<file path="src/rtl/cam_i2c_pkg.sv">
// Shared types and constants for the camera-bus I2C target.
package cam_i2c_pkg;

    localparam int BYTE_W = 8;
    localparam int PTR_W  = 16;

    // Value of the R/W bit in the address byte
    localparam logic RW_WRITE = 1'b0;
    localparam logic RW_READ  = 1'b1;

    typedef enum logic [3:0] {
        ST_IDLE,
        ST_ADDR,
        ST_ADDR_ACK,
        ST_PTR_H,
        ST_PTR_H_ACK,
        ST_PTR_L,
        ST_PTR_L_ACK,
        ST_WDATA,
        ST_WDATA_ACK,
        ST_RDATA,
        ST_RD_MACK,
        ST_IGNORE
    } state_t;

    // Receive state that follows a write-path ACK state
    function automatic state_t after_write_ack(state_t s);
        case (s)
            ST_PTR_H_ACK: return ST_PTR_L;
            ST_PTR_L_ACK: return ST_WDATA;
            ST_WDATA_ACK: return ST_WDATA;
            default:      return ST_IDLE;
        endcase
    endfunction

endpackage

</file>
<file path="src/rtl/cam_i2c_target_if.sv">
// Bus bundle between the I2C target and its environment: pad lines,
// register strobe port and busy flag.
interface cam_i2c_target_if;
    import cam_i2c_pkg::*;

    logic              scl_in;
    logic              sda_in;
    logic              sda_oe;
    logic              wr_stb;
    logic              rd_stb;
    logic [PTR_W-1:0]  reg_addr;
    logic [BYTE_W-1:0] wr_data;
    logic [BYTE_W-1:0] rd_data;
    logic              busy;

    // Target side (the DUT)
    modport slave (
        input  scl_in, sda_in, rd_data,
        output sda_oe, wr_stb, rd_stb, reg_addr, wr_data, busy
    );

    // Environment side: bus master plus register file
    modport master (
        output scl_in, sda_in, rd_data,
        input  sda_oe, wr_stb, rd_stb, reg_addr, wr_data, busy
    );

endinterface

</file>
<file path="src/rtl/i2c_line_filter.sv">
// Input conditioning for one I2C line: 2-FF synchroniser, glitch filter
// that accepts a new level only after it held for FILTER_LEN clocks, and
// single-cycle rise/fall flags aligned with the filtered level change.
module i2c_line_filter #(
    parameter int FILTER_LEN = 3
) (
    input  logic clk,
    input  logic reset,
    input  logic line_i,
    output logic level_o,
    output logic rise_o,
    output logic fall_o
);

    localparam int CNT_W = $clog2(FILTER_LEN + 1);

    logic             sync1_q, sync2_q;
    logic             level_q, level_d;
    logic             rise_q, rise_d;
    logic             fall_q, fall_d;
    logic [CNT_W-1:0] cnt_q, cnt_d;

    // Count how long the synced level has disagreed with the accepted one
    always_comb begin
        level_d = level_q;
        cnt_d   = '0;
        rise_d  = 1'b0;
        fall_d  = 1'b0;
        if (sync2_q != level_q) begin
            if (cnt_q == CNT_W'(FILTER_LEN - 1)) begin
                level_d = sync2_q;
                rise_d  = sync2_q;
                fall_d  = ~sync2_q;
            end else begin
                cnt_d = cnt_q + CNT_W'(1);
            end
        end
    end

    // Synchroniser and filter state; idle bus level is high
    always_ff @(posedge clk or posedge reset) begin
        if (reset) begin
            sync1_q <= 1'b1;
            sync2_q <= 1'b1;
            level_q <= 1'b1;
            cnt_q   <= '0;
            rise_q  <= 1'b0;
            fall_q  <= 1'b0;
        end else begin
            sync1_q <= line_i;
            sync2_q <= sync1_q;
            level_q <= level_d;
            cnt_q   <= cnt_d;
            rise_q  <= rise_d;
            fall_q  <= fall_d;
        end
    end

    assign level_o = level_q;
    assign rise_o  = rise_q;
    assign fall_o  = fall_q;

endmodule

</file>
<file path="src/rtl/cam_i2c_target.sv">
// I2C target standing in for the camera sensor: address match, 16-bit
// register pointer, write bursts with auto-increment, reads via repeated
// START, all through a single-cycle strobe register port.
module cam_i2c_target
    import cam_i2c_pkg::*;
#(
    parameter logic [6:0] DEV_ADDR   = 7'h10,
    parameter int         FILTER_LEN = 3
) (
    input  logic clk,
    input  logic reset,
    cam_i2c_target_if.slave bus
);

    logic scl_lvl, scl_rise, scl_fall;
    logic sda_lvl, sda_rise, sda_fall;

    i2c_line_filter #(.FILTER_LEN(FILTER_LEN)) u_scl_filt (
        .clk(clk), .reset(reset), .line_i(bus.scl_in),
        .level_o(scl_lvl), .rise_o(scl_rise), .fall_o(scl_fall)
    );

    i2c_line_filter #(.FILTER_LEN(FILTER_LEN)) u_sda_filt (
        .clk(clk), .reset(reset), .line_i(bus.sda_in),
        .level_o(sda_lvl), .rise_o(sda_rise), .fall_o(sda_fall)
    );

    state_t            state_q, state_d;
    logic [BYTE_W-1:0] shift_q, shift_d;
    logic [3:0]        bit_cnt_q, bit_cnt_d;
    logic [PTR_W-1:0]  ptr_q, ptr_d;
    logic              rw_q, rw_d;
    logic              sda_oe_q, sda_oe_d;
    logic              wr_stb_q, wr_stb_d;
    logic              rd_stb_q, rd_stb_d;
    logic              rd_pend_q, rd_pend_d;
    logic [PTR_W-1:0]  reg_addr_q, reg_addr_d;
    logic [BYTE_W-1:0] wr_data_q, wr_data_d;
    logic              busy_q, busy_d;

    logic              start_ev, stop_ev, last_bit;
    logic [BYTE_W-1:0] rx_byte;

    assign start_ev = scl_lvl & sda_fall;
    assign stop_ev  = scl_lvl & sda_rise;
    assign rx_byte  = {shift_q[BYTE_W-2:0], sda_lvl};
    assign last_bit = (bit_cnt_q == 4'd7);

    // Next-state logic: bus events first (STOP beats START beats data), then per-state work
    always_comb begin
        state_d    = state_q;
        shift_d    = shift_q;
        bit_cnt_d  = bit_cnt_q;
        ptr_d      = ptr_q;
        rw_d       = rw_q;
        sda_oe_d   = sda_oe_q;
        wr_stb_d   = 1'b0;
        rd_stb_d   = 1'b0;
        rd_pend_d  = rd_stb_q;
        reg_addr_d = reg_addr_q;
        wr_data_d  = wr_data_q;
        busy_d     = busy_q;

        // Read data arrives one clock after the request; it becomes the byte to shift out
        if (rd_pend_q) begin
            shift_d = bus.rd_data;
            ptr_d   = ptr_q + 16'd1;
        end

        if (stop_ev) begin
            state_d   = ST_IDLE;
            sda_oe_d  = 1'b0;
            busy_d    = 1'b0;
            bit_cnt_d = '0;
        end else if (start_ev) begin
            state_d   = ST_ADDR;
            sda_oe_d  = 1'b0;
            bit_cnt_d = '0;
        end else begin
            unique case (state_q)
                ST_IDLE, ST_IGNORE: begin
                end

                ST_ADDR: begin
                    if (scl_rise) begin
                        shift_d   = rx_byte;
                        bit_cnt_d = last_bit ? 4'd0 : bit_cnt_q + 4'd1;
                        if (last_bit) begin
                            if (rx_byte[7:1] == DEV_ADDR) begin
                                state_d = ST_ADDR_ACK;
                                rw_d    = rx_byte[0];
                                busy_d  = 1'b1;
                            end else begin
                                state_d = ST_IGNORE;
                            end
                        end
                    end
                end

                ST_ADDR_ACK: begin
                    // A read fetches its first byte on the ACK clock itself
                    if (scl_rise && sda_oe_q && rw_q == RW_READ) begin
                        rd_stb_d   = 1'b1;
                        reg_addr_d = ptr_q;
                    end
                    if (scl_fall) begin
                        if (!sda_oe_q) begin
                            sda_oe_d = 1'b1;
                        end else if (rw_q == RW_READ) begin
                            state_d   = ST_RDATA;
                            sda_oe_d  = ~shift_q[7];
                            bit_cnt_d = '0;
                        end else begin
                            state_d  = ST_PTR_H;
                            sda_oe_d = 1'b0;
                        end
                    end
                end

                ST_PTR_H, ST_PTR_L, ST_WDATA: begin
                    if (scl_rise) begin
                        shift_d   = rx_byte;
                        bit_cnt_d = last_bit ? 4'd0 : bit_cnt_q + 4'd1;
                        if (last_bit) begin
                            if (state_q == ST_PTR_H) begin
                                ptr_d[15:8] = rx_byte;
                                state_d     = ST_PTR_H_ACK;
                            end else if (state_q == ST_PTR_L) begin
                                ptr_d[7:0] = rx_byte;
                                state_d    = ST_PTR_L_ACK;
                            end else begin
                                wr_stb_d   = 1'b1;
                                reg_addr_d = ptr_q;
                                wr_data_d  = rx_byte;
                                ptr_d      = ptr_q + 16'd1;
                                state_d    = ST_WDATA_ACK;
                            end
                        end
                    end
                end

                ST_PTR_H_ACK, ST_PTR_L_ACK, ST_WDATA_ACK: begin
                    if (scl_fall) begin
                        if (!sda_oe_q) begin
                            sda_oe_d = 1'b1;
                        end else begin
                            sda_oe_d = 1'b0;
                            state_d  = after_write_ack(state_q);
                        end
                    end
                end

                ST_RDATA: begin
                    if (scl_rise && bit_cnt_q != 4'd8) begin
                        bit_cnt_d = bit_cnt_q + 4'd1;
                    end
                    if (scl_fall) begin
                        if (bit_cnt_q == 4'd8) begin
                            sda_oe_d  = 1'b0;
                            state_d   = ST_RD_MACK;
                            bit_cnt_d = '0;
                        end else begin
                            sda_oe_d = ~shift_q[~bit_cnt_q[2:0]];
                        end
                    end
                end

                ST_RD_MACK: begin
                    if (scl_rise) begin
                        if (sda_lvl) begin
                            state_d = ST_IGNORE;
                        end else begin
                            rd_stb_d   = 1'b1;
                            reg_addr_d = ptr_q;
                        end
                    end
                    // Only reached when the master ACKed: a NACK left on the rise
                    if (scl_fall) begin
                        state_d   = ST_RDATA;
                        sda_oe_d  = ~shift_q[7];
                        bit_cnt_d = '0;
                    end
                end

                default: state_d = ST_IDLE;
            endcase
        end
    end

    // State and output registers; reset releases SDA immediately
    always_ff @(posedge clk or posedge reset) begin
        if (reset) begin
            state_q    <= ST_IDLE;
            shift_q    <= '0;
            bit_cnt_q  <= '0;
            ptr_q      <= '0;
            rw_q       <= RW_WRITE;
            sda_oe_q   <= 1'b0;
            wr_stb_q   <= 1'b0;
            rd_stb_q   <= 1'b0;
            rd_pend_q  <= 1'b0;
            reg_addr_q <= '0;
            wr_data_q  <= '0;
            busy_q     <= 1'b0;
        end else begin
            state_q    <= state_d;
            shift_q    <= shift_d;
            bit_cnt_q  <= bit_cnt_d;
            ptr_q      <= ptr_d;
            rw_q       <= rw_d;
            sda_oe_q   <= sda_oe_d;
            wr_stb_q   <= wr_stb_d;
            rd_stb_q   <= rd_stb_d;
            rd_pend_q  <= rd_pend_d;
            reg_addr_q <= reg_addr_d;
            wr_data_q  <= wr_data_d;
            busy_q     <= busy_d;
        end
    end

    assign bus.sda_oe   = sda_oe_q;
    assign bus.wr_stb   = wr_stb_q;
    assign bus.rd_stb   = rd_stb_q;
    assign bus.reg_addr = reg_addr_q;
    assign bus.wr_data  = wr_data_q;
    assign bus.busy     = busy_q;

endmodule
</file>
<file path="src/flat_wrapper.sv">
// flat-port wrapper written by rule: the top's interface ports become plain ports
module cam_i2c_target_flat import cam_i2c_pkg::*;
#(
    parameter logic [6:0] DEV_ADDR   = 7'h10,
    parameter int         FILTER_LEN = 3
)
  (clk, reset, bus_scl_in, bus_sda_in, bus_rd_data, bus_sda_oe, bus_wr_stb, bus_rd_stb, bus_reg_addr, bus_wr_data, bus_busy);
  cam_i2c_target_if bus_i ();
  input  logic clk;
  input  logic reset;
  input wire logic [$bits(bus_i.scl_in)-1:0] bus_scl_in;
  input wire logic [$bits(bus_i.sda_in)-1:0] bus_sda_in;
  input wire logic [$bits(bus_i.rd_data)-1:0] bus_rd_data;
  output wire logic [$bits(bus_i.sda_oe)-1:0] bus_sda_oe;
  output wire logic [$bits(bus_i.wr_stb)-1:0] bus_wr_stb;
  output wire logic [$bits(bus_i.rd_stb)-1:0] bus_rd_stb;
  output wire logic [$bits(bus_i.reg_addr)-1:0] bus_reg_addr;
  output wire logic [$bits(bus_i.wr_data)-1:0] bus_wr_data;
  output wire logic [$bits(bus_i.busy)-1:0] bus_busy;
  assign bus_i.scl_in = bus_scl_in;
  assign bus_i.sda_in = bus_sda_in;
  assign bus_i.rd_data = bus_rd_data;
  assign bus_sda_oe = bus_i.sda_oe;
  assign bus_wr_stb = bus_i.wr_stb;
  assign bus_rd_stb = bus_i.rd_stb;
  assign bus_reg_addr = bus_i.reg_addr;
  assign bus_wr_data = bus_i.wr_data;
  assign bus_busy = bus_i.busy;
  cam_i2c_target #(.DEV_ADDR(DEV_ADDR), .FILTER_LEN(FILTER_LEN)) u_core (.clk(clk), .reset(reset), .bus(bus_i));
endmodule
</file>
<file path="config.mk">
export PLATFORM = ihp-sg13g2
export DESIGN_NAME = cam_i2c_target_flat
export DESIGN_NICKNAME = d
export VERILOG_FILES = /design/src/rtl/cam_i2c_pkg.sv /design/src/rtl/cam_i2c_target_if.sv /design/src/rtl/i2c_line_filter.sv /design/src/rtl/cam_i2c_target.sv /design/src/flat_wrapper.sv
export SDC_FILE = /design/constraint.sdc
export NUM_CORES = 1
export LEC_CHECK = 0
export ABC_AREA = 1
export BUFFER_PORTS_ARGS = -buffer_cell sg13g2_buf_2
export CELL_PAD_IN_SITES_DETAIL_PLACEMENT = 1
export CELL_PAD_IN_SITES_GLOBAL_PLACEMENT = 1
export CORE_MARGIN = 22
export CORE_UTILIZATION = 50
export DETAILED_ROUTE_END_ITERATION = 10
export PLACE_DENSITY_LB_ADDON = 0.1
export REMOVE_ABC_BUFFERS = 1
export SETUP_SLACK_MARGIN = 0.1
export SLEW_MARGIN = 5
export SYNTH_ARGS = -nofsm -noshare
export SYNTH_HDL_FRONTEND = slang
export SYNTH_SLANG_ARGS = --single-unit
</file>
<file path="constraint.sdc">
create_clock -name clk -period 3.3 [get_ports clk]
set_clock_uncertainty 0.05 [all_clocks]
set_input_delay 0 -clock clk [delete_from_list [all_inputs] [get_ports clk]]
set_output_delay 0 -clock clk [all_outputs]
set_load 0.02 [all_outputs]
</file>
# Word level (Yosys, flattened, before mapping)
# Cells that the tools add are included.
word_totals:
  ram_bits: 0
  out_inout_bits: 28
  register_bits: 76
  mem_bits_ro: 0
  n_memories: 0
  latch_bits: 0
op_classes:
  n_reduce_logical: 25
  div: 0
  add_sub_neg: 4
  n_eq_ne: 43
  n_mux: 100
  n_bitwise: 11
  order_cmp: 1
  multipliers: 0
  shift: 0
op_table:
  columns: ["operator", "count"]
  rows:
  - ["$mux 16", 13]
  - ["$mux 4", 30]
  - ["$mux 8", 9]
  - ["$pmux 16 s3", 1]
  - ["$mux 1", 37]
  - ["$ne 4x1->1 const B", 7]
  - ["$pmux 4 s7", 1]
  - ["$ne 4x2->1 const B", 6]
  - ["$eq 4x3->1 const B", 5]
  - ["$eq 4x4->1 const B", 5]
  - ["$add 16x1->16 const B", 1]
  - ["$pmux 4 s4", 1]
  - ["$reduce_and 13->1", 1]
  - ["$ne 2x2->1 const B", 6]
  - ["$reduce_and 6->1", 2]
  - ["$reduce_bool 6->1", 2]
  - ["$ne 5x3->1 const B", 2]
  - ["$reduce_and 10->1", 1]
  - ["$reduce_and 5->1", 2]
  - ["$eq 4x2->1 const B", 2]
  - ["$mux 2", 4]
  - ["$not 1->1", 8]
  - ["$reduce_bool 2->1", 4]
  - ["$eq 7x5->1 const B", 1]
  - ["other kinds (23)", 33]

# Longest topological paths before layout
# Gate-level depths: netlist of the first run.
depth:
  ltp_word: 9
  ltp_mapped: 16
  mapped_depth_nobuf: 14

# Hierarchy
# Synthesis of the first run repeated with hierarchy kept, for this count alone.
hier_totals:
  hier_cells: 474
  area_unflattened_um2: 7091.8
by_module_without_submodules:
  columns: ["module", "area_each_um2", "cells_each", "seq_area_each_um2", "n_inst"]
  rows:
  - ["cam_i2c_target", 6112.1, 428, 3037.3, 1]
  - ["i2c_line_filter", 489.9, 23, 342.9, 2]

# Least setup slack after synthesis of the first run
# Ideal clock, no wire load.
synth_path:
  path_type: "register -> register"
  start: "register u_core.state_q[0]"
  end: "register u_core.wr_data_q[0], in the netlist u_core.bus.wr_data[0]"
  required_ns: 3.127
  arrival_time_ns: 1.482
  stages_incl_launch_ff: 17
  setup_slack_ns: 1.646
  cell_sequence: "dfrbpq_1 inv_2 nor2_2 inv_1 nor3_1 buf_4 nor2_2 a21o_1 nor2_2 inv_4 nor2_2 inv_2 nor2_1 buf_4 buf_8 nor2_1 a21oi_1"
synth_via:
  elab_chain_len: 3
  word_cells_on_any_way: 7
  cone_classes: "eq/ne: 3; bitwise: 2; reduce/logical: 2"
synth_lines:
  columns: ["element", "line_no", "rtl"]
  rows:
  - ["from (decl)", "cam_i2c_target.sv:28", "state_t state_q, state_d;"]
  - ["from (signal assigned)", "cam_i2c_target.sv:206", "state_q <= state_d;"]
  - ["$eq 4x3->1 (tied with other cells)", "cam_i2c_target.sv:80", "unique case (state_q)"]
  - ["$reduce_or 3->1 / $not 1->1 (equally long branches)", null, null]
  - ["$reduce_and 7->1 (no source line) (*)", null, null]
  - ["to (signal assigned)", "cam_i2c_target.sv:216", "wr_data_q <= wr_data_d;"]
  - ["to (decl)", "cam_i2c_target.sv:38", "logic [BYTE_W-1:0] wr_data_q, wr_data_d;"]
# Mark *: on every way between the ends. The rest lies on a longest branch, timed or not.
# A chain may end at the register's enable or synchronous reset.

# Final worst setup path of the first run
layout_path:
  start: "register u_core.state_q[0]"
  end: "register u_core.wr_data_q[2], in the netlist u_core.bus.wr_data[2]"
# The elaborated chain is that of the path after synthesis.

==> metrics.txt, run 1 <==
diode insertion count for antenna repair=0; Num CTS Buffers=17; FF+latch count, synth=76; Post-route DRC=0; start point of the critical path=u_core.state_q[0]$_DFFE_PP0P_; overall die area=26880 sq um; post-route Metal2 wirelength=8.760 mm; number of violations of the max-capacitance limit=0; pins over their fanout limit=1; post-synthesis cell count=485; violations in the final reports=max-fanout violations; distinct cell type count of the synthesized netlist=27; type of element capturing the critical path=register; cts repair resizes=0; maximum level of the CTS H-tree=4; leading area contributor after synthesis=sg13g2_dfrbpq_1; worst vdd rail ir drop=0.003334 V; post-DR vias/cell=6.331; final critical-path share of the clock period=0.6511; cell count of the worst reg-to-reg path=14; reg-to-reg slack, setup=1.15 ns; largest fanout on the critical path=8; post-layout net count=575; startpoint of the most critical register-to-register path=u_core.state_q[0]$_DFFE_PP0P_; hpwl dp=11.38 mm; iteration-0 DRC count of the detailed router=163; root buffer cell=sg13g2_buf_4; part of the Yosys area used for sequential elements=0.5176; fraction of synthesized cell area taken by the top area cell type=0.5176; antenna violations before repair=0; Tightest Hold Check Type=in2reg; number of global-route vias before repair=3624; Slew Limit Fails=0; initial core utilization=0.5137; tap cell instance count=0; Post-Synthesis Cell Area=7194 sq um; P&R area growth vs syn=13.42%; outcome=complete, but fails checks; total global routing overflow=0; final critical path time including I/O delays and setup=2.149 ns; FMAX=465.4 MHz; capturing element of the worst setup path=u_core.bus.wr_data[2]$_DFFE_PP0P_; fraction of final layout cells with drive strength greater than 1=0.1310; total track usage=0.07943; setup repair bufs after CTS=0; power density relative to cell area=310.2 nW/um^2; first-pass GRT wire length=24.13 mm; post-route ant nets=0; Metal4 routed wirelength=397 um; PortBufs=39; Hold WS=0.08533 ns; Wirelength per Cell=27.00 um; DIE HEIGHT=164.0 um; worst slew margin relative to its limit=0.8198; RSZ-0062 raised after global routing=no; leakage power of the design=350.3 nW; WP data required=3.45 ns; Core Footprint=14010 sq um; via count of the routed design=3577; Setup TNS Final=0 ns; final wirelength=15.26 mm; sink count of the clock tree=76; clock tree from TritonCTS=built; post-place instance area=7566 sq um; Final Util=0.5826; data arrival time at the worst-slack endpoint=2.30 ns; clock transition at the registers of the reported paths=0.03 ns; clock insertion delay at the later pin of the skew report=0.33 ns; synthesis warning total=1; largest net degree at the start of global routing=17; worst slew pin tran=0.4518 ns; hold violation total from the final report=0; Syn Area/Cell=14.83 sq um; clk buf depth=2; last weighted congestion value of the routability-driven placer=0.4762; Metal3 wire length=6.098 mm; leading cell types by total area after synthesis=sg13g2_dfrbpq_1 (52%), sg13g2_a21oi_1 (7.1%), sg13g2_o21ai_1 (6.3%), sg13g2_nand2_1 (5.6%), sg13g2_nor2_1 (5.1%); endpoint of the worst register-to-register path=u_core.bus.wr_data[2]$_DFFE_PP0P_; cell area after layout=8159 sq um; Overall Power=2.531 mW; kind of critical path=reg2reg; startpoint class of the critical path=register; count of standard-cell rows=31; I/O pin count=40; die width=164.0 um; final setup violating endpoints=0; post-cts hold buffer count=11; router iterations before antenna repair=4
==> cell usage in the layout (no fill, tap or decap), types with 14 or more instances in the layout <==
| cell type | netlist | final |
|---|---|---|
| sg13g2_a21oi_1 | 56 | 56 |
| sg13g2_a22oi_1 | 14 | 14 |
| sg13g2_buf_1 | 11 | 26 |
| sg13g2_buf_2 | 1 | 39 |
| sg13g2_buf_8 | 1 | 16 |
| sg13g2_dfrbpq_1 | 76 | 76 |
| sg13g2_inv_1 | 66 | 70 |
| sg13g2_nand2_1 | 56 | 56 |
| sg13g2_nand3_1 | 20 | 20 |
| sg13g2_nor2_1 | 51 | 51 |
| sg13g2_nor3_1 | 22 | 22 |
| sg13g2_o21ai_1 | 50 | 50 |
==> per-layer routing <==
layer,GRT usage,up-vias,part of all wire
Metal1,-,1835,-
Metal2,0.2190,1671,0.57
Metal3,0.1119,71,0.40
Metal4,0,0,0.026
Metal5,0,-,0
==> final cells by class <==
class | instances | area, sq um
fill | 964 | 5846
sequential | 76 | 3723
multi-input combinational | 321 | 2901
timing repair buffer | 76 | 722.1
inverter | 71 | 399.2
clock buffer | 17 | 391.9
clock inverter | 4 | 21.77
==> state kept, by name, summed over array words and instances (netlist names), 2 cells and up <==
| register | cells |
|---|---|
| u_core.bus.reg_addr | 16 |
| u_core.ptr_q | 16 |
| u_core.bus.wr_data | 8 |
| u_core.shift_q | 8 |
| u_core.bit_cnt_q | 4 |
| u_core.state_q | 4 |
| u_core.u_scl_filt.cnt_q | 2 |
| u_core.u_sda_filt.cnt_q | 2 |
==> synthesized netlist by cell type <==
cell             count
sg13g2_nor4_1        5
sg13g2_nand2_1      56
sg13g2_nor2_1       51
sg13g2_a21o_1        3
sg13g2_buf_2         1
sg13g2_o21ai_1      50
sg13g2_a21oi_1      56
sg13g2_inv_2         4
sg13g2_nand4_1       6
sg13g2_nor2_2        5
sg13g2_nand2b_1      7
sg13g2_a221oi_1      4
sg13g2_mux2_1        3
sg13g2_nor3_1       22
sg13g2_xnor2_1       7
sg13g2_buf_4         4
sg13g2_nand3_1      20
sg13g2_dfrbpq_1     76
sg13g2_inv_1        66
sg13g2_a22oi_1      14
sg13g2_buf_8         1
sg13g2_nor2b_1       2
sg13g2_buf_1        11
sg13g2_and2_1        2
sg13g2_nor3_2        3
sg13g2_nand2_2       5
sg13g2_inv_4         1
==> cell families after synthesis <==
logic type             after synthesis  synth area share
AND/OR/NAND/NOR                    184            0.2134
AO/OA/AOI/OAI                      127            0.1682
XOR/XNOR                             7           0.01412
buffers and inverters               88           0.07920
flip-flops                          76            0.5176
multiplexers                         3          0.007567
==> worst max-delay path: stages (launching register included) <==
cell,delay [ns]
sg13g2_dfrbpq_1,0.22
sg13g2_inv_2,0.08
sg13g2_nor2_2,0.11
sg13g2_inv_1,0.06
sg13g2_nor3_1,0.22
sg13g2_nor2_2,0.12
sg13g2_a21o_1,0.14
sg13g2_nor2_2,0.19
sg13g2_inv_4,0.06
sg13g2_nor2_2,0.13
sg13g2_inv_2,0.06
sg13g2_nor2_1,0.20
sg13g2_buf_1,0.20
sg13g2_nor2_1,0.07
sg13g2_a21oi_1,0.09
==> worst min-delay path by stage <==
stage / from / endpoint / slack [ns] / depth (start not counted)
after floorplan: bus_scl_in / u_core.u_scl_filt.sync1_q$_DFF_PP1_ / 0.0008 / 1
final: bus_sda_in / u_core.u_sda_filt.sync1_q$_DFF_PP1_ / 0.09 / 3
after global routing: bus_sda_in / u_core.u_sda_filt.sync1_q$_DFF_PP1_ / 0.06 / 3
after global placement: bus_scl_in / u_core.u_scl_filt.sync1_q$_DFF_PP1_ / 0.06 / 2
after detailed placement: bus_sda_in / u_core.u_sda_filt.sync1_q$_DFF_PP1_ / 0.06 / 2
after CTS: bus_sda_in / u_core.u_sda_filt.sync1_q$_DFF_PP1_ / 0.06 / 3
==> metrics by stage <==
stage | cells | worst slack (ns)
after floorplan | 468 | 0.9891
after global placement | 533 | 1.273
after detailed placement | 533 | 1.191
after CTS | 565 | 1.184
after global routing | 565 | 0.9112
final | 565 | 1.151
==> where the power goes <==
group / internal (mW) / switching, mW
registers: 1.38 / 0.0790
logic: 0.154 / 0.306
clock network: 0.369 / 0.245
total: 1.90 / 0.630
No activity file was read; power rests on OpenSTA's default activity.
==> run 2, diff against run 1 <==
--- a/config.mk
+++ b/config.mk
@@ -10,7 +10,7 @@
 export CELL_PAD_IN_SITES_DETAIL_PLACEMENT = 1
 export CELL_PAD_IN_SITES_GLOBAL_PLACEMENT = 1
 export CORE_MARGIN = 22
-export CORE_UTILIZATION = 50
+export CORE_UTILIZATION = 47
 export DETAILED_ROUTE_END_ITERATION = 10
 export PLACE_DENSITY_LB_ADDON = 0.1
 export REMOVE_ABC_BUFFERS = 1
==> constraint.sdc (replaced) <==
create_clock -name clk -period 2.1 [get_ports clk]
set_clock_uncertainty 0.05 [all_clocks]
set_input_delay 0 -clock clk [delete_from_list [all_inputs] [get_ports clk]]
set_output_delay 0 -clock clk [all_outputs]
set_load 0.02 [all_outputs]
==> run 2 against run 1 <==
The flow still finishes with violations (max-fanout violations). Final cell count up 3.0%. First-iteration DRC count up 37%. Routed wire length up 2.8%. Core utilization down 2.6 points. Register-to-register slack worse by 0.93 ns. Sequential power up 57%. Clock power up 59%. Setup slack worse by 0.93 ns. Die area up 4.7%. Non-clock buffer count up 17. Fmax up 14%. Via count up 2.0%. Highest routed layer unchanged.
==> metrics.txt, run 2 (synthesis results as in run 1) <==
outcome=complete, but fails checks; violations in the final reports=max-fanout violations; FMAX=532.8 MHz; pins over their fanout limit=1; Internal Pwr Total=2.997 mW; diode insertion count for antenna repair=0; most frequent cells in the layout=sg13g2_dfrbpq_1 (76), sg13g2_inv_1 (70), sg13g2_nand2_1 (56), sg13g2_a21oi_1 (56); final critical-path share of the clock period=0.8938; Hold WS=0.09033 ns; Wirelength per Cell=26.95 um; cell area after layout=8303 sq um; Num CTS Buffers=17; maximum level of the CTS H-tree=4; post-DR vias/cell=6.266; tap cell instance count=0; hpwl dp=11.62 mm; via count of the routed design=3647; WP data required=2.27 ns; post-layout net count=592; most common cell after layout, fill and taps aside=sg13g2_dfrbpq_1; fill count=1039; total track usage=0.07736; P&R area growth vs syn=15.41%; hold violation total from the final report=0; total global routing overflow=0; antenna violations before repair=0; Metal3 wire length=6.477 mm; first-pass GRT wire length=25.04 mm; leakage power of the design=400.6 nW; worst slew margin relative to its limit=0.8266; clk buf depth=2; placed cells=543; largest fanout on the critical path=5; Combinational Power Share=0.186; largest net degree at the start of global routing=17; non-filler cells, final=582; I/O pin count=40; area occupied by registers=3723 sq um; Core Footprint=14920 sq um; Switching Power=1.022 mW; post-route ant nets=0; count of standard-cell rows=32; RSZ-0062 raised after global routing=no; final critical-path setup slack=0.2231 ns; clock transition at the registers of the reported paths=0.03 ns; worst slack at placement=0.2244 ns; number of global-route vias before repair=3815; final setup violating endpoints=0; data arrival time at the worst-slack endpoint=2.04 ns; overall die area=28130 sq um; type of element capturing the critical path=register; clock tree from TritonCTS=built; kind of critical path=reg2reg; Post-route DRC=0; uppermost metal layer occupied by signal nets=Metal4; die width=167.7 um; Metal4 routed wirelength=341 um; post-route Metal2 wirelength=8.866 mm; part of the total power dissipated in the clock network=0.244; relative contribution of sequential cells to total power=0.570; sink count of the clock tree=76; Setup TNS Final=0 ns; router iterations before antenna repair=4; last weighted congestion value of the routability-driven placer=0.4909; Tightest Hold Check Type=in2reg; post-place instance area=7646 sq um; final wirelength=15.69 mm; initial core utilization=0.4821; iteration-0 DRC count of the detailed router=223; DIE HEIGHT=167.7 um; worst vdd rail ir drop=0.006773 V; startpoint class of the critical path=register; power density relative to cell area=484.1 nW/um^2; Final Util=0.5564; final critical path time including I/O delays and setup=1.877 ns; root buffer cell=sg13g2_buf_4; Slew Limit Fails=0; number of violations of the max-capacitance limit=0; clock insertion delay at the later pin of the skew report=0.34 ns; combined area of the multi-input logic cells=2912 sq um; switching fraction of total power=0.2542; fraction of final layout cells with drive strength greater than 1=0.1392; PortBufs=39; Overall Power=4.019 mW; worst slew pin tran=0.4348 ns
==> run 2: cell types whose count changed in the layout (fill, tap and decap cells not counted), sizes merged <==
cell	delta
buf	+17
==> run 2: critical path, stage by stage, from the launching register on <==
cell and delay (ns):
sg13g2_dfrbpq_1 0.23, sg13g2_nand2_2 0.11, sg13g2_nor3_2 0.12, sg13g2_nand4_1 0.19
sg13g2_nor3_2 0.21, sg13g2_nand4_1 0.16, sg13g2_buf_2 0.12, sg13g2_nor3_2 0.11
sg13g2_inv_1 0.08, sg13g2_nand2_2 0.04, sg13g2_nand3_1 0.12, sg13g2_a21oi_1 0.11
sg13g2_nand2b_1 0.09
==> run 2: final timing paths <==
path | from | to | slack (ns) | cells after the start
worst min register to register | u_core.u_sda_filt.sync1_q$_DFF_PP1_ | u_core.u_sda_filt.sync2_q$_DFF_PP1_ | 0.15 | 0
min in group asynchronous | reset | u_core.bus.wr_stb$_DFF_PP0_ | 0.36 | 3
worst max register to register | u_core.ptr_q[0]$_DFF_PP0_ | u_core.ptr_q[14]$_DFF_PP0_ | 0.22 | 12
worst max-delay path | u_core.ptr_q[0]$_DFF_PP0_ | u_core.ptr_q[14]$_DFF_PP0_ | 0.22 | 12
max in group asynchronous | reset | u_core.bus.reg_addr[12]$_DFFE_PP0P_ | 1.08 | 5
worst min-delay path | bus_sda_in | u_core.u_sda_filt.sync1_q$_DFF_PP1_ | 0.09 | 3
==> run 2: layout make-up <==
type                            count  area share
Multi-Input combinational cell    321      0.3507
Clock buffer                       17     0.04720
Timing Repair Buffer               93      0.1029
Inverter                           71     0.04808
Clock inverter                      4    0.002622
Sequential cell                    76      0.4484
==> run 2: per-layer routing <==
metal | track usage | vias to the layer above
Metal5 | 0 | -
Metal4 | 0.001445 | 0
Metal3 | 0.1131 | 65
Metal2 | 0.2061 | 1713
Metal1 | - | 1869
==> run 2: power by group through the flow <==
stage | sequential, mW | combinational (mW) | clock [mW]
floorplan | 2.27 | 0.496 | 0
global placement | 2.30 | 0.706 | 0
detailed placement | 2.31 | 0.719 | 0
CTS | 2.29 | 0.741 | 0.998
global route | 2.31 | 0.839 | 1.05
finish | 2.29 | 0.749 | 0.979
==> run 2: timing repair <==
item / 4_1_cts / 5_1_grt
setup buffers: 0 / 7
endpoints found under the setup margin: 0 / 17
resized for setup: 0 / 2
endpoints found under the hold margin: 12 / 0
hold buffers: 11 / 0
==> run 3, diff against run 2 <==
--- a/config.mk
+++ b/config.mk
@@ -5,12 +5,11 @@
 export SDC_FILE = /design/constraint.sdc
 export NUM_CORES = 1
 export LEC_CHECK = 0
-export ABC_AREA = 1
 export BUFFER_PORTS_ARGS = -buffer_cell sg13g2_buf_2
+export CAP_MARGIN = 0
 export CELL_PAD_IN_SITES_DETAIL_PLACEMENT = 1
 export CELL_PAD_IN_SITES_GLOBAL_PLACEMENT = 1
-export CORE_MARGIN = 22
-export CORE_UTILIZATION = 47
+export CORE_UTILIZATION = 48
 export DETAILED_ROUTE_END_ITERATION = 10
 export PLACE_DENSITY_LB_ADDON = 0.1
 export REMOVE_ABC_BUFFERS = 1
==> run 3 against run 2 <==
The run still ends with max-fanout violations unresolved. Area after synthesis is 11% higher. First-iteration DRC count increased by 18%. Via count is 4.3% higher. Setup slack improved by 0.17 ns. Critical path type unchanged. Highest routed layer is now Metal5.
==> metrics.txt, run 3 <==
Num CTS Buffers=17; final critical-path share of the clock period=0.8134; RSZ-0062 raised after global routing=no; outcome=complete, but fails checks; Worst path max stage delay=0.25 ns; number of global-route vias before repair=3990; hpwl dp=12.93 mm; distinct cell type count of the synthesized netlist=39; Wirelength per Cell=30.43 um; final critical-path setup slack=0.3919 ns; Post-route DRC=0; most common cell after layout, fill and taps aside=sg13g2_dfrbpq_1; die width=164.2 um; violations in the final reports=max-fanout violations; I/O pin count=40; sink count of the clock tree=76; leading cell types by total area after synthesis=sg13g2_dfrbpq_1 (46%), sg13g2_o21ai_1 (5.3%), sg13g2_a21oi_1 (4.9%), sg13g2_nand2_1 (4.1%), sg13g2_mux2_1 (3.8%); antenna violations before repair=0; post-layout net count=574; Switching Power=1.230 mW; count of standard-cell rows=33; startpoint of the most critical register-to-register path=u_core.state_q[1]$_DFFE_PP0P_; worst vdd rail ir drop=0.005307 V; placed cells=532; worst slew margin relative to its limit=0.8275; cell with the most instances after synthesis=sg13g2_dfrbpq_1; Core Footprint=16050 sq um; iteration-0 DRC count of the detailed router=264; PortBufs=39; post-DR vias/cell=6.746; fraction of final layout cells with drive strength greater than 1=0.1525; switching fraction of total power=0.2750; fraction of synthesized cell area taken by the top area cell type=0.4646; worst slack at placement=0.4245 ns; data arrival time at the worst-slack endpoint=1.84 ns; largest net degree at the start of global routing=17; clock transition at the registers of the reported paths=0.03 ns; most used flip-flop cell after synthesis=sg13g2_dfrbpq_1; final setup violating endpoints=0; startpoint class of the critical path=register; tap cell instance count=0; Combinational Power Share=0.252; WP data required=2.23 ns; overall die area=26970 sq um; final critical path time including I/O delays and setup=1.708 ns; post-synthesis cell count=490; leading area contributor after synthesis=sg13g2_dfrbpq_1; hold path startpoint=bus_sda_in; Tightest Hold Check Type=in2reg; clock insertion delay at the later pin of the skew report=0.33 ns; total global routing overflow=0; part of the Yosys area used for sequential elements=0.4646; P&R area growth vs syn=8.830%; kind of critical path=reg2reg; commonest cells in the synthesized netlist=sg13g2_dfrbpq_1 (76), sg13g2_o21ai_1 (47), sg13g2_nand2_1 (45); number of cells traversed by the worst hold path=3; Setup TNS Final=0 ns; via count of the routed design=3805; diode insertion count for antenna repair=0; leakage power of the design=452.8 nW; Crit path top cell by count=sg13g2_buf_1; synthesis warning total=1; first-pass GRT wire length=27.06 mm; total track usage=0.08936; clock tree from TritonCTS=built; cell at the slowest stage of the critical path=sg13g2_dfrbpq_1; Internal Pwr Total=3.243 mW; post-route ant nets=0; relative contribution of sequential cells to total power=0.531; router iterations before antenna repair=4; final wirelength=17.17 mm; root buffer cell=sg13g2_buf_4; pins over their fanout limit=1; power density relative to cell area=512.9 nW/um^2; Syn Area/Cell=16.36 sq um; reg-to-reg slack, setup=0.39 ns; non-filler cells, final=564; endpoint of the worst register-to-register path=u_core.bit_cnt_q[1]$_DFFE_PP0P_; DIE HEIGHT=164.2 um; clk buf depth=2; part of the total power dissipated in the clock network=0.217; FF+latch count, synth=76; endpoint of the worst hold path=u_core.u_sda_filt.sync1_q$_DFF_PP1_; cell count of the worst reg-to-reg path=8; type of element capturing the critical path=register; Post-Synthesis Cell Area=8014 sq um; most frequent cells in the layout=sg13g2_dfrbpq_1 (76), sg13g2_o21ai_1 (47), sg13g2_nand2_1 (45); number of violations of the max-capacitance limit=0; Overall Power=4.473 mW; hold violation total from the final report=0; maximum level of the CTS H-tree=4; FMAX=585.5 MHz; Slew Limit Fails=0; worst slew pin tran=0.4325 ns; list of cells traversed by the critical path=buf_1 -> buf_1 -> nor2b_1 -> nand3_1 -> o21ai_1 -> a21o_1 -> a21oi_1 -> nor4_1; initial core utilization=0.4994; last weighted congestion value of the routability-driven placer=0.4687; largest fanout on the critical path=8
## run 3: cell count changes after synthesis, moves of 10 or more
| cell | before | now |
|---|---|---|
| sg13g2_nor2_1 | 51 | 41 |
| sg13g2_nand2_1 | 56 | 45 |
| sg13g2_nor3_1 | 22 | 12 |
| sg13g2_mux2_1 | 3 | 17 |
| sg13g2_a21oi_1 | 56 | 43 |
| sg13g2_or2_1 | 0 | 12 |
| sg13g2_inv_1 | 66 | 20 |
## run 3: layer usage
metal	up-vias	GRT usage	wire length [um]
Metal2	1787	0.2338	9220
Metal4	7	0.0008506	683
Metal3	102	0.1338	7216
Metal1	1909	-	-
Metal5	-	0	44
## run 3: final cells by class
class | count | area [sq um]
timing repair buffer | 90 | 825.6
fill | 1063 | 7325
sequential | 76 | 3723
clock inverter | 4 | 21.77
multi-input combinational | 354 | 3625
inverter | 23 | 134.3
clock buffer | 17 | 391.9
## run 3: worst max-delay path: cells and delay by family (launching register included)
family / cells / cell delay, ns
buffers and inverters: 2 / 0.40
AO/OA/AOI/OAI: 3 / 0.37
AND/OR/NAND/NOR: 3 / 0.50
flip-flops: 1 / 0.25
## run 3: power by group through the flow
stage,clock network (mW),registers (mW),logic [mW]
detailed placement,0,2.40,1.10
global route,1.05,2.40,1.24
floorplan,0,2.41,0.709
CTS,0.991,2.37,1.12
finish,0.971,2.37,1.13
global placement,0,2.39,1.08
## run 3: timing repair
item,CTS,global route
hold endpoints to repair,11,0
resized for setup,0,0
hold buffers,11,0
setup buffers,0,0
## run 3: how the worst max path moves through the flow
stage          cells past startpoint                                  to                     startpoint  slack, ns
2_1_floorplan                      5  u_core.bus.reg_addr[2]$_DFFE_PP0P_  u_core.state_q[2]$_DFFE_PP0P_     -0.002
3_3_place_gp                       8  u_core.bus.reg_addr[4]$_DFFE_PP0P_  u_core.state_q[1]$_DFFE_PP0P_       0.47
3_5_place_dp                       8  u_core.bus.reg_addr[5]$_DFFE_PP0P_  u_core.state_q[1]$_DFFE_PP0P_       0.42
4_1_cts                            8     u_core.bit_cnt_q[1]$_DFFE_PP0P_  u_core.state_q[1]$_DFFE_PP0P_       0.42
5_1_grt                            8     u_core.bit_cnt_q[1]$_DFFE_PP0P_  u_core.state_q[1]$_DFFE_PP0P_       0.21
6_report                           8     u_core.bit_cnt_q[1]$_DFFE_PP0P_  u_core.state_q[1]$_DFFE_PP0P_       0.39
## run 3: logic make-up after synthesis
| family | Yosys count | synth area share |
|---|---|---|
| muxes | 25 | 0.06294 |
| AOI/OAI and AO/OA | 120 | 0.1478 |
| DFF | 76 | 0.4646 |
| buffers and inverters | 60 | 0.08309 |
| xor gates and xnor gates | 13 | 0.02355 |
| and+or+nand+nor | 196 | 0.2180 |
## run 3: per-stage QoR
step	util	area [sq um]	hold WS [ns]
2_1_floorplan	-	7483	0.0008382
3_3_place_gp	0.5066	8129	0.05752
3_5_place_dp	0.5066	8129	0.06051
4_1_cts	0.5435	8722	0.06986
5_1_grt	0.5435	8722	0.06483
6_report	0.5435	8722	0.08490
